==> config.mk <==
export PLATFORM = ihp-sg13g2
export DESIGN_NAME = core_issue_ctrl
export DESIGN_NICKNAME = d
export VERILOG_FILES = /design/src/rtl/core_issue_ctrl.sv
export SDC_FILE = /design/constraint.sdc
export NUM_CORES = 1
export LEC_CHECK = 0
export BUFFER_PORTS_ARGS = -buffer_cell sg13g2_buf_2
export CAP_MARGIN = 20
export CORE_MARGIN = 30
export CORE_UTILIZATION = 51
export CTS_CLUSTER_DIAMETER = 200
export DETAILED_ROUTE_END_ITERATION = 12
export GPL_TIMING_DRIVEN = 0
export PLACE_DENSITY = 0.74
export SLEW_MARGIN = 40
export SYNTH_ARGS = -nofsm -noshare
export SYNTH_HDL_FRONTEND = slang
export SYNTH_SLANG_ARGS = --single-unit
==> constraint.sdc <==
create_clock -name clk -period 1.1 [get_ports clk]
set_input_delay 0.165 -clock clk [delete_from_list [all_inputs] [get_ports clk]]
set_output_delay 0.165 -clock clk [all_outputs]
set_load 0.1 [all_outputs]
==> src/rtl/core_issue_ctrl.sv <==
`default_nettype none
// ============================================================================
// Module  : core_issue_ctrl
// Brief   : Operand FIFO and pulse-protocol issue/capture controller for one
//           core, with a watchdog that substitutes a marker word on timeout.
// Revision: 1.0 - initial release
// ============================================================================
module core_issue_ctrl #(
   parameter int          DEPTH        = 4,
   parameter int          TIMEOUT      = 16,
   parameter logic [31:0] TIMEOUT_WORD = 32'hDEAD_BEEF
) (
   input  logic                     clk,
   input  logic                     reset_n,
   input  logic [31:0]              in_data,
   input  logic                     in_valid,
   output logic                     in_ready,
   output logic [31:0]              core_data_in,
   output logic                     core_valid_in,
   input  logic [31:0]              core_data_out,
   input  logic                     core_valid_out,
   output logic [31:0]              res_data,
   output logic                     res_valid,
   input  logic                     res_ready,
   output logic                     res_timeout,
   output logic                     busy,
   output logic [$clog2(DEPTH):0]   fifo_count,
   output logic                     err_stray
);

   localparam int c_PTR_W = $clog2(DEPTH);
   localparam int c_CNT_W = c_PTR_W + 1;
   localparam int c_WD_W  = $clog2(TIMEOUT + 1);
   localparam logic [c_CNT_W-1:0] c_FULL    = c_CNT_W'(DEPTH);
   localparam logic [c_WD_W-1:0]  c_WD_LAST = c_WD_W'(TIMEOUT - 1);

   typedef enum logic [1:0] {
      S_IDLE  = 2'd0,
      S_ISSUE = 2'd1,
      S_WAIT  = 2'd2,
      S_OUT   = 2'd3
   } state_t;

   state_t              r_state;
   state_t              w_next;
   logic [31:0]         r_mem [DEPTH];
   logic [c_PTR_W-1:0]  r_wr_ptr;
   logic [c_PTR_W-1:0]  r_rd_ptr;
   logic [c_CNT_W-1:0]  r_count;
   logic [c_WD_W-1:0]   r_wdog;
   logic [31:0]         r_op;
   logic [31:0]         r_res;
   logic                r_res_to;
   logic                r_err;
   logic                w_push;
   logic                w_pop;
   logic                w_issue;
   logic                w_cap;
   logic                w_tmo;
   logic                w_res_valid;

   // Ready comes from the registered count, so a full FIFO never accepts.
   assign in_ready = (r_count != c_FULL);
   assign w_push   = in_valid && in_ready;

   always_comb begin
      w_next      = r_state;
      w_pop       = 1'b0;
      w_issue     = 1'b0;
      w_cap       = 1'b0;
      w_tmo       = 1'b0;
      w_res_valid = 1'b0;
      case (r_state)
         S_IDLE: begin
            if (r_count != '0) begin
               w_pop  = 1'b1;
               w_next = S_ISSUE;
            end
         end
         S_ISSUE: begin
            w_issue = 1'b1;
            w_next  = S_WAIT;
         end
         S_WAIT: begin
            // A pulse in the final watchdog cycle still beats the timeout.
            if (core_valid_out) begin
               w_cap  = 1'b1;
               w_next = S_OUT;
            end else if (r_wdog == c_WD_LAST) begin
               w_tmo  = 1'b1;
               w_next = S_OUT;
            end
         end
         S_OUT: begin
            w_res_valid = 1'b1;
            if (res_ready) begin
               w_next = S_IDLE;
            end
         end
         default: w_next = S_IDLE;
      endcase
   end

   always_ff @(posedge clk or negedge reset_n) begin
      if (!reset_n) begin
         r_state <= S_IDLE;
      end else begin
         r_state <= w_next;
      end
   end

   always_ff @(posedge clk or negedge reset_n) begin
      if (!reset_n) begin
         r_wr_ptr <= '0;
         r_rd_ptr <= '0;
         r_count  <= '0;
         r_wdog   <= '0;
         r_op     <= '0;
         r_res    <= '0;
         r_res_to <= 1'b0;
         r_err    <= 1'b0;
      end else begin
         if (w_push) begin
            r_wr_ptr <= r_wr_ptr + c_PTR_W'(1);
         end
         if (w_pop) begin
            r_rd_ptr <= r_rd_ptr + c_PTR_W'(1);
            r_op     <= r_mem[r_rd_ptr];
         end
         case ({w_push, w_pop})
            2'b10:   r_count <= r_count + c_CNT_W'(1);
            2'b01:   r_count <= r_count - c_CNT_W'(1);
            default: r_count <= r_count;
         endcase
         if (w_issue) begin
            r_wdog <= '0;
         end else if (r_state == S_WAIT) begin
            r_wdog <= r_wdog + c_WD_W'(1);
         end
         if (w_cap) begin
            r_res    <= core_data_out;
            r_res_to <= 1'b0;
         end else if (w_tmo) begin
            r_res    <= TIMEOUT_WORD;
            r_res_to <= 1'b1;
         end
         if (core_valid_out && (r_state != S_WAIT)) begin
            r_err <= 1'b1;
         end
      end
   end

   // Storage needs no reset: occupancy is tracked by the pointers and count.
   always_ff @(posedge clk) begin
      if (w_push) begin
         r_mem[r_wr_ptr] <= in_data;
      end
   end

   assign core_data_in  = r_op;
   assign core_valid_in = w_issue;
   assign res_data      = r_res;
   assign res_timeout   = r_res_to;
   assign res_valid     = w_res_valid;
   assign fifo_count    = r_count;
   assign err_stray     = r_err;
   assign busy          = (r_state != S_IDLE) || (r_count != '0);

endmodule
`default_nettype wire

* After elaboration in Yosys (flattened, before gate mapping)
Memories as Yosys holds them, arrays and structs flattened. A register that Yosys moved wholly into a read port is not among the register bits.
Index checks and enable logic that the tools add are counted.
** Storage, ports and cells
- Bits in registers :: 48
- Memory bits (writable) :: 128
- Memories :: 1
** Operators by class
- Add/sub/neg operators :: 5
- Equality and inequality tests :: 11
- Mux-type cells :: 23
- Reductions and logical operators :: 11
** Memories
- r_mem :: depth 4, bits a word 32, read ports 1, clocked after memory_dff 1, wr ports 1, line 46 : logic [31:0] r_mem [DEPTH];
** Operators by type and width (number)
- 2-to-1 mux 32 bit :: 2
- 2-to-1 mux 1 bit :: 13
- 2-to-1 mux 5 bit :: 2
- 2-to-1 mux 2 bit :: 4
- case mux 2 bit (4 select lines) :: 1
- nonzero test 2 bit :: 4
- equality test 2 bit, second input constant :: 3
- inequality test 2 bit, second input constant :: 3
- inequality test 3 bit, second input constant :: 2
- case mux 3 bit (2 select lines) :: 1
- adder 5 x 1 -> 5 bit, second input constant :: 1
- equality test 5 x 4 -> 1 bit, second input constant :: 1
- adder 2 x 1 -> 2 bit, second input constant :: 2
- equality test 2 x 1 -> 1 bit, second input constant :: 2
- adder 3 x 1 -> 3 bit, second input constant :: 1
- AND reduction 3 bit :: 1
- nonzero test 3 bit :: 1
- subtractor 3 x 1 -> 3 bit, second input constant :: 1
- logical AND 1 bit :: 2
- logical NOT 2 bit :: 1
- logical NOT 1 bit :: 1
- logical OR 1 bit :: 1

* Longest topological paths before layout
Gate-level depths: netlist (run 1).
- Word-level depth :: 6
- Depth in mapped cells :: 7
- Gate-level depth less buffers :: 4

* Least setup slack after synthesis (run 1)
No wires, ideal clock.
- Kind :: register -> register
- From :: reg r_count[0] (netlist: fifo_count[0])
- To :: mem r_mem[3][10]
- Setup time :: 0.122 ns
- Arrival time :: 1.271 ns
- Path slack :: -0.292 ns
- Stages on the path, launching flop included :: 7
- Period minus slack after synthesis :: 1.392 ns
- Cells stage by stage :: dfrbpq_1 nor2_2 a21oi_2 and3_1 buf_4 buf_8 mux2_1
** On the way
- Word-level cells in the longest chain between the ends :: 4
** Ends and longest elaborated chain
- start, declared :: line 49 : logic [c_CNT_W-1:0] r_count;
- start signal, assigned :: line 131 : 2'b10: r_count <= r_count + c_CNT_W'(1);
- start signal, assigned :: line 132 : 2'b01: r_count <= r_count - c_CNT_W'(1);
- start signal, assigned :: line 133 : default: r_count <= r_count;
- inequality test 3 bit :: line 63 : assign in_ready = (r_count != c_FULL);
- logical AND 1 bit :: line 64 : assign w_push = in_valid && in_ready;
- 2-to-1 mux 1 bit :: line 155 : if (w_push) begin
- 2-to-1 mux 1 bit (implied by the code) :: line 156 : r_mem[r_wr_ptr] <= in_data;
- end, declared :: line 46
Every way passes these cells.

* Worst setup path after layout (run 1)
- From :: reg r_count[1] (netlist: fifo_count[1])
- To :: reg r_op[26] (netlist: core_data_in[26]), read port of r_mem
** On the way
- Word-level cells in the longest chain between the ends :: 3
** Ends and longest elaborated chain
- nonzero test 3 bit :: line 75 : if (r_count != '0) begin
- 2-to-1 mux 1 bit :: line 75
- 2-to-1 mux 1 bit :: line 73 : case (r_state)
- end, declared :: line 51 : logic [31:0] r_op;
Every way passes these cells.
A chain may end at the register's enable or synchronous reset.

==> results.txt, run 1 <==
Pwr Total -> 0.0368 W
Port-buffer cells -> 141
HPWL after DPL -> 23400 µm
routed wl Metal3 -> 14600 µm
post-synthesis sequential area ratio -> 61.9%
vias in the first global route -> 6165
DRT Wirelength -> 31800 µm
endpoints failing setup -> 0
cell mode on critical path -> buf_8
Fill cells -> 1342
Worst Skew -> 6.37 ps
clock latency at the later pin of the worst-skew pair -> 300 ps
Cell variety after synth -> 32
gr usage total -> 7.11%
total gr overflow -> 0
nets@finish -> 1065
die footprint -> 0.0574 mm²
Max Cap Violations -> 0
clock-pin slew on the worst setup and hold paths -> 30 ps
CORE AREA -> 0.0318 mm²
CTS Root Cell -> buf_8
Placer Congestion -> 0.586
Synth Flop Type -> dfrbpq_1
Rel. slew slack -> 88.5%
Clock Tree Buf Depth -> 3
wire length per cell -> 31.9 µm
R2R Setup Slk -> 10 ps
Rows -> 47
share of cells above drive strength 1 -> 27.2%
antenna fix cells -> 0
Vias -> 5597
Initial DRT Pass Iterations -> 4
Top Layer Used -> Metal4
total CTS buffers -> 31
Synth top cells by count -> dfrbpq_1, mux2_1, inv_1, mux4_1, a22oi_1
Final Max Slew Viols -> 0
fmax -> 0.919 GHz
fin crit share -> 98.9%
most frequent cell after synthesis -> dfrbpq_1
capturing element type of the critical path -> register
Starting Density -> 51.7%
critical-path cell list -> buf_1 > nor3_2 > buf_2 > nor2b_2 > buf_8 > buf_8 > buf_8 > mux2_1
largest net degree at the start of global routing -> 9
CP required -> 1270 ps
Final Hold Viols -> 0
Cells after Synth -> 609
RSZ-0062 raised after global routing -> true
Mapped Area -> 0.0165 mm²
first-pass GRT wire length -> 46300 µm
area share of the largest cell type after synthesis -> 61.9%
pre-CTS setup slack -> -489 ps
max-fanout violation count -> 0
Crit Path Category -> reg2reg
pwr/cell area -> 1690 mW/mm²
worst slew pin tran -> 288 ps
Metal2 Routed Length -> 17000 µm
area grow syn2layout -> 32.1%
Max VDD drop -> 0.0135 V
initial DRC count -> 257
Synth area leaders -> dfrbpq_1, mux2_1, mux4_1
fin util -> 68.3%
htree depth -> 2
DRC Markers -> 0
initial antenna violation count -> 0
CP Max Fanout -> 8
total I/O pin count -> 142
Metal4 routed WL -> 152 µm
Final ANT Viol Nets -> 0
final non-filler cell total -> 996
CP max stage cell -> dfrbpq_2
Leak -> 836 nW
Syn Area/Cell -> 27.0 µm²
Die Width -> 240 µm
Worst Hold Margin -> 39.4 ps
CP max stage delay -> 180 ps
Clock Sinks -> 208
post-synth top area cell -> dfrbpq_1
Seq cells post-synth -> 208
Vias per Instance -> 5.62
CTS tree -> built
number of synthesis warnings -> 1
min setup slack post-route -> 12.1 ps
final worst path period need -> 1090 ps
tap cells -> 0
Worst Hold Class -> in2reg
status -> finished clean
crit start category -> register
Crit path arrival time -> 1260 ps
Placed Cells incl. Taps -> 919
Die Y -> 240 µm
-- report_power, final --
part           total, W  internal (W)  switching, W
clock           0.00612       0.00401       0.00211
sequential       0.0167        0.0154       0.00130
combinational    0.0140       0.00650       0.00749
total            0.0368        0.0259        0.0109
-- placed cells by master, fill, tap and decap left out, types with 10 or more instances in the layout --
cell	n
nand2_1	10
a22oi_1	26
o21ai_1	10
mux2_1	160
buf_1	50
buf_4	18
and2_1	10
buf_16	49
inv_1	55
dfrbpq_1	200
mux4_1	32
buf_2	149
tiehi	128
buf_8	33
-- metal layers --
metal,up-vias,track usage (%)
Metal1,3009,-
Metal2,2554,17.1
Metal3,34,11.9
Metal4,0,0
Metal5,-,0
-- worst paths after layout --
path	startpoint	endpoint	cells after the start
max in group asynchronous	reset_n	res_data[16]	4
min reg2reg	err_stray	err_stray	2
max reg2reg	fifo_count[1]	core_data_in[26]	8
min	core_data_out[28]	res_data[28]	3
min in group asynchronous	reset_n	core_data_in[4]	2
max	fifo_count[1]	core_data_in[26]	8
-- logic make-up (layout without fill, tap and decap cells) --
kind of cell	after synthesis	in the layout	share of synthesized area [%]
flops	208	208	61.9
other cells	1	128	0.0441
compound gates	52	52	3.39
mux	192	192	25.1
xor+xnor	6	6	0.529
simple gates	55	55	3.09
buf+inv	95	355	5.96
-- state kept, by name, summed over array words and instances, names as in the netlist, 2 cells and up --
| name | cells |
|---|---|
| core_data_in | 32 |
| fifo_count | 3 |
| r_mem | 128 |
| r_rd_ptr | 2 |
| r_state | 2 |
| r_wdog | 5 |
| r_wr_ptr | 2 |
| res_data | 32 |
-- stage by stage --
step	instance area (µm²)	setup TNS, ps
floorplan	17500	-3540
global placement	18800	-34000
detailed placement	19100	-40320
CTS	21300	-12.7
global route	21700	-3210
finish	21700	0
-- layout make-up --
cell class	instances	area [µm²]	share of cell area, %
Sequential cell	208	10200	47.0
Multi-Input combinational cell	305	5310	24.4
Buffer	35	904	4.16
Clock buffer	33	1390	6.39
Tie cell	128	929	4.27
Timing Repair Buffer	232	2700	12.4
Inverter	55	299	1.38
-- critical path, delay by kind of cell (launching register included) --
family,cells,cell delay (ps)
buffers and inverters,5,470
flip-flops,1,180
AND/OR/NAND/NOR,2,160
multiplexers,1,130
-- what timing repair did --
item	CTS	global route
setup buffers	29	22
pin swaps	10	14
gates resized for setup	97	29
setup endpoints to repair	160	154
hold endpoints to repair	1	0
hold buffers	1	0
(Power assumes the default switching activity.)
==> run 2: changes to the inputs <==
--- a/config.mk
+++ b/config.mk
@@ -12,7 +12,7 @@
 export CTS_CLUSTER_DIAMETER = 200
 export DETAILED_ROUTE_END_ITERATION = 12
 export GPL_TIMING_DRIVEN = 0
-export PLACE_DENSITY = 0.74
+export PLACE_DENSITY_LB_ADDON = 0.1
 export SLEW_MARGIN = 40
 export SYNTH_ARGS = -nofsm -noshare
 export SYNTH_HDL_FRONTEND = slang
==> run 2 against run 1 <==
The flow now finishes with violations (setup timing). Sequential power is essentially flat. Sequential share of layout area is 0.22 points lower. Combinational power is essentially flat. Cell count is 0.20% higher. Worst setup slack got worse by 15 ps. Count of clock-buffer cells in the layout unchanged. Clock power hardly changed. Via count up 2.5%. Utilization increased by 0.33 points. Design area up 0.48%. Register-to-register slack hardly changed. Hold slack worse by 1.2 ps. Critical endpoint is now r_mem[2][27]. Largest power group unchanged.
==> results.txt, run 2 (synthesis gave the netlist of run 1 again) <==
gr usage total -> 7.43%
Most flops, register -> r_mem
tap cells -> 0
fmax -> 0.907 GHz
Die Width -> 240 µm
total CTS buffers -> 31
final worst path period need -> 1100 ps
placed cell areas -> 0.0191 mm²
CTS Root Cell -> buf_8
die footprint -> 0.0574 mm²
Max Cap Violations -> 0
setup TNS -> -2.58 ps
Final ANT Viol Nets -> 0
clock latency at the later pin of the worst-skew pair -> 310 ps
Metal2 Routed Length -> 18100 µm
DRT Wirelength -> 33100 µm
RSZ-0062 raised after global routing -> true
Vias -> 5739
crit start category -> register
Worst Hold Class -> in2reg
fin crit share -> 100%
Max VDD drop -> 0.0207 V
wire length per cell -> 33.2 µm
Leak -> 823 nW
initial antenna violation count -> 0
CTS tree -> built
capturing element type of the critical path -> register
share of cells above drive strength 1 -> 27.5%
htree depth -> 2
Crit Path Category -> reg2reg
Placer Congestion -> 0.591
CP Max Fanout -> 8
Clock Sinks -> 208
antenna fix cells -> 0
status -> finished with violations
Worst Hold Margin -> 38.2 ps
DRC Markers -> 0
routed wl Metal3 -> 14700 µm
Largest register FFs -> 128
nets@finish -> 1067
endpoints failing setup -> 1
Final Max Slew Viols -> 0
register area -> 0.0102 mm²
Worst Skew -> 11.2 ps
largest net degree at the start of global routing -> 9
clock-pin slew on the worst setup and hold paths -> 30 ps
area of the multi-input gates -> 0.00530 mm²
max-fanout violation count -> 0
first-pass GRT wire length -> 48900 µm
Crit path arrival time -> 1280 ps
Final Hold Viols -> 0
failing checks -> setup timing
total I/O pin count -> 142
pre-CTS setup slack -> -498 ps
Rel. slew slack -> 89.2%
commonest non-fill, non-tap cell in the layout -> dfrbpq_1
CORE AREA -> 0.0318 mm²
Pwr Total -> 0.0371 W
Die Y -> 240 µm
most frequent cells in the layout -> dfrbpq_1, mux2_1, buf_2, tiehi, inv_1
pwr/cell area -> 1700 mW/mm²
Metal4 routed WL -> 324 µm
Rows -> 47
Vias per Instance -> 5.75
area grow syn2layout -> 32.7%
min setup slack post-route -> -2.58 ps
Port-buffer cells -> 141
Initial DRT Pass Iterations -> 4
HPWL after DPL -> 24400 µm
vias in the first global route -> 6305
initial DRC count -> 245
CP required -> 1270 ps
total gr overflow -> 0
Starting Density -> 51.7%
Clock Tree Buf Depth -> 3
Finished Cell Area -> 0.0218 mm²
worst slew pin tran -> 271 ps
Fill cells -> 1368
[run 2: changes by cell type in the layout (fill, tap and decap cells not counted)]
cell    previous run  this run
buf_1             50        47
buf_4             18        13
buf_2            149       154
nor3_2             3         2
buf_16            49        51
buf_8             33        36
nor3_1             1         2
and2_2             2         1
and2_1            10        11
[run 2: per-stage QoR]
stage / util [%] / instances
after floorplan: - / 736
after global placement: 59.0 / 877
after detailed placement: 60.0 / 919
after CTS: 67.0 / 980
after global routing: 68.6 / 998
final: 68.6 / 998
[run 2: worst max-delay path, cell delays in order (launching register included)]
cell,delay [ps]
dfrbpq_2,190
nor2_2,40
a21oi_2,120
nand3b_1,180
buf_8,140
buf_16,80
buf_16,80
mux2_1,140
[run 2: final timing paths]
check,from,end,slack [ps],cells after the start
setup / recovery,fifo_count[1],r_mem[2][27],-3,7
hold / removal,core_data_out[18],res_data[18],40,3
max in group asynchronous,reset_n,res_data[20],110,5
setup reg to reg,fifo_count[1],r_mem[2][27],-3,7
min in group asynchronous,reset_n,res_data[2],410,3
hold reg to reg,err_stray,err_stray,280,2
[run 2: area by class of cell]
cell class,instances,share of cell area [%]
timing repair buffer,233,12.9
clock buffer,33,6.36
inverter,55,1.37
buffer,36,4.15
sequential,208,46.7
multi-input combinational,305,24.3
tie,128,4.25
[run 2: repair_timing]
item | 4_1_cts | 5_1_grt
pin swaps | 10 | 8
hold buffers | 1 | 0
gates resized for setup | 102 | 30
cloned | 0 | 0
setup endpoints to repair | 172 | 158
setup buffers | 30 | 21
endpoints found under the hold margin | 1 | 0
[run 2: where the power goes]
part | switching, W | internal, W | total (W)
sequential | 0.00127 | 0.0154 | 0.0167
combinational | 0.00765 | 0.00662 | 0.0143
clock | 0.00214 | 0.00401 | 0.00615
total | 0.0111 | 0.0260 | 0.0371
[run 2: routing by layer]
layer	global-route usage [%]	share of wire, %	up-vias
Metal1	-	-	3010
Metal4	0.113	0.98	0
Metal5	0	0	-
Metal3	11.9	44	55
Metal2	18.4	55	2674
==> run 3: changes to the inputs <==
--- a/config.mk
+++ b/config.mk
@@ -6,13 +6,13 @@
 export NUM_CORES = 1
 export LEC_CHECK = 0
 export BUFFER_PORTS_ARGS = -buffer_cell sg13g2_buf_2
-export CAP_MARGIN = 20
 export CORE_MARGIN = 30
 export CORE_UTILIZATION = 51
 export CTS_CLUSTER_DIAMETER = 200
 export DETAILED_ROUTE_END_ITERATION = 12
 export GPL_TIMING_DRIVEN = 0
 export PLACE_DENSITY_LB_ADDON = 0.1
+export RECOVER_POWER = 50
 export SLEW_MARGIN = 40
 export SYNTH_ARGS = -nofsm -noshare
 export SYNTH_HDL_FRONTEND = slang
==> run 3 against run 2 <==
The run still ends with setup timing unresolved. Hold slack about the same. Highest routed layer unchanged. Non-clock buffer count unchanged. Sequential cell count unchanged. Sequential power about the same. Largest power group unchanged. Critical endpoint unchanged. Via count up 0.14%. Power about the same. Register-to-register slack about the same. Routed wire length about the same. Design area about the same. Sequential share of layout area about the same.
==> results.txt, run 3 (synthesis gave the netlist of run 1 again) <==
status -> finished with violations
failing checks -> setup timing
register area -> 0.0102 mm²
Rows -> 47
capturing element type of the critical path -> register
Clock power frac -> 16.6%
Pwr Total -> 0.0371 W
Max VDD drop -> 0.0207 V
nets@finish -> 1067
vias in the first global route -> 6305
DRC Markers -> 0
Die Y -> 240 µm
HPWL after DPL -> 24400 µm
R2R Path End -> r_mem[2][27]
placed cell areas -> 0.0191 mm²
htree depth -> 2
Clock Tree Buf Depth -> 3
Psw -> 0.0111 W
CP required -> 1270 ps
Starting Density -> 51.7%
Logic pwr share -> 38.5%
final worst path period need -> 1100 ps
most frequent cells in the layout -> dfrbpq_1, mux2_1, buf_2, tiehi, inv_1
Largest register FFs -> 128
die footprint -> 0.0574 mm²
Crit path arrival time -> 1280 ps
Max Cap Violations -> 0
DRT Wirelength -> 33100 µm
Crit Path Category -> reg2reg
final non-filler cell total -> 998
total gr overflow -> 0
tap cells -> 0
Port-buffer cells -> 141
CP Max Fanout -> 8
min setup slack post-route -> -1.96 ps
area grow syn2layout -> 32.7%
Clock Sinks -> 208
total I/O pin count -> 142
first-pass GRT wire length -> 48900 µm
CTS Root Cell -> buf_8
CORE AREA -> 0.0318 mm²
initial DRC count -> 251
Placer Congestion -> 0.591
Most flops, register -> r_mem
Setup crit end -> r_mem[2][27]
area of the multi-input gates -> 0.00529 mm²
crit start category -> register
Flop pwr share -> 45.0%
RSZ-0062 raised after global routing -> true
Finished Cell Area -> 0.0218 mm²
Final Hold Viols -> 0
Rel. slew slack -> 88.8%
antenna fix cells -> 0
max-fanout violation count -> 0
clock latency at the later pin of the worst-skew pair -> 310 ps
Vias -> 5747
Register-to-Register Path Depth -> 7
Worst Hold Class -> in2reg
Internal -> 0.0260 W
Final ANT Viol Nets -> 0
CTS tree -> built
setup TNS -> -1.96 ps
Switching Fraction -> 29.8%
pre-CTS setup slack -> -498 ps
Placed Cells incl. Taps -> 919
share of cells above drive strength 1 -> 27.1%
R2R Setup Slk -> -2 ps
Die Width -> 240 µm
Final Max Slew Viols -> 0
total CTS buffers -> 31
fmax -> 0.907 GHz
Initial DRT Pass Iterations -> 4
gr usage total -> 7.43%
FF-to-FF Start -> fifo_count[1]
worst slew pin tran -> 280 ps
wire length per cell -> 33.2 µm
largest net degree at the start of global routing -> 9
fin crit share -> 100%
Worst Skew -> 11.2 ps
pwr/cell area -> 1700 mW/mm²
Fill cells -> 1367
CP startpoint -> fifo_count[1]
Leak -> 824 nW
Vias per Instance -> 5.76
initial antenna violation count -> 0
clock-pin slew on the worst setup and hold paths -> 30 ps
endpoints failing setup -> 1
commonest non-fill, non-tap cell in the layout -> dfrbpq_1
==> run 3: per-layer routing <==
layer / track usage [%] / vias to the layer above / wire length (µm)
Metal1: - / 3009 / -
Metal4: 0.113 / 0 / 335
Metal5: 0 / - / 0
Metal2: 18.4 / 2685 / 18000
Metal3: 11.9 / 53 / 14700
==> run 3: worst min-delay path by stage <==
| stage | depth (start not counted) | slack (ps) | endpoint | start |
|---|---|---|---|---|
| global placement | 2 | 270 | err_stray | err_stray |
| floorplan | 1 | 240 | r_state[1] | res_ready |
| global route | 3 | 10 | res_data[6] | core_data_out[6] |
| CTS | 3 | 20 | res_data[18] | core_data_out[18] |
| finish | 3 | 40 | res_data[18] | core_data_out[18] |
| detailed placement | 2 | 270 | err_stray | err_stray |
==> run 3: area by class of cell <==
cell class | instances | share of cell area (%)
Tie cell | 128 | 4.26
Clock buffer | 33 | 6.36
Timing Repair Buffer | 233 | 12.9
Multi-Input combinational cell | 305 | 24.2
Buffer | 36 | 4.16
Sequential cell | 208 | 46.8
Inverter | 55 | 1.37
==> run 3: worst max-delay path, cell delays in order (launching register included) <==
cell and delay [ps]:
dfrbpq_2 190, nor2_2 40, a21oi_2 120, nand3b_1 180
buf_8 140, buf_16 80, buf_16 80, mux2_1 140
==> run 3: metrics by stage <==
stage                     utilization [%]  hold slack [ps]
after floorplan                         -              240
after global placement               59.0              270
after detailed placement             60.0              275
after CTS                            67.0             18.3
after global routing                 68.6             12.4
final                                68.6             38.0
==> run 3: repair_timing <==
action / in CTS / in global routing
setup endpoints to repair: 172 / 158
endpoints found under the hold margin: 1 / 0
setup buffers: 30 / 21
cloned: 0 / 0
hold buffers: 1 / 0
pin swaps: 10 / 8
gates resized for setup: 102 / 30
==> run 3: power by group through the flow <==
stage / clock [W] / sequential (W) / combinational [W]
after floorplan: 0 / 0.0203 / 0.00626
after global placement: 0 / 0.0166 / 0.0124
after detailed placement: 0 / 0.0167 / 0.0128
after CTS: 0.00621 / 0.0167 / 0.0138
after global routing: 0.00647 / 0.0170 / 0.0150
final: 0.00614 / 0.0167 / 0.0143
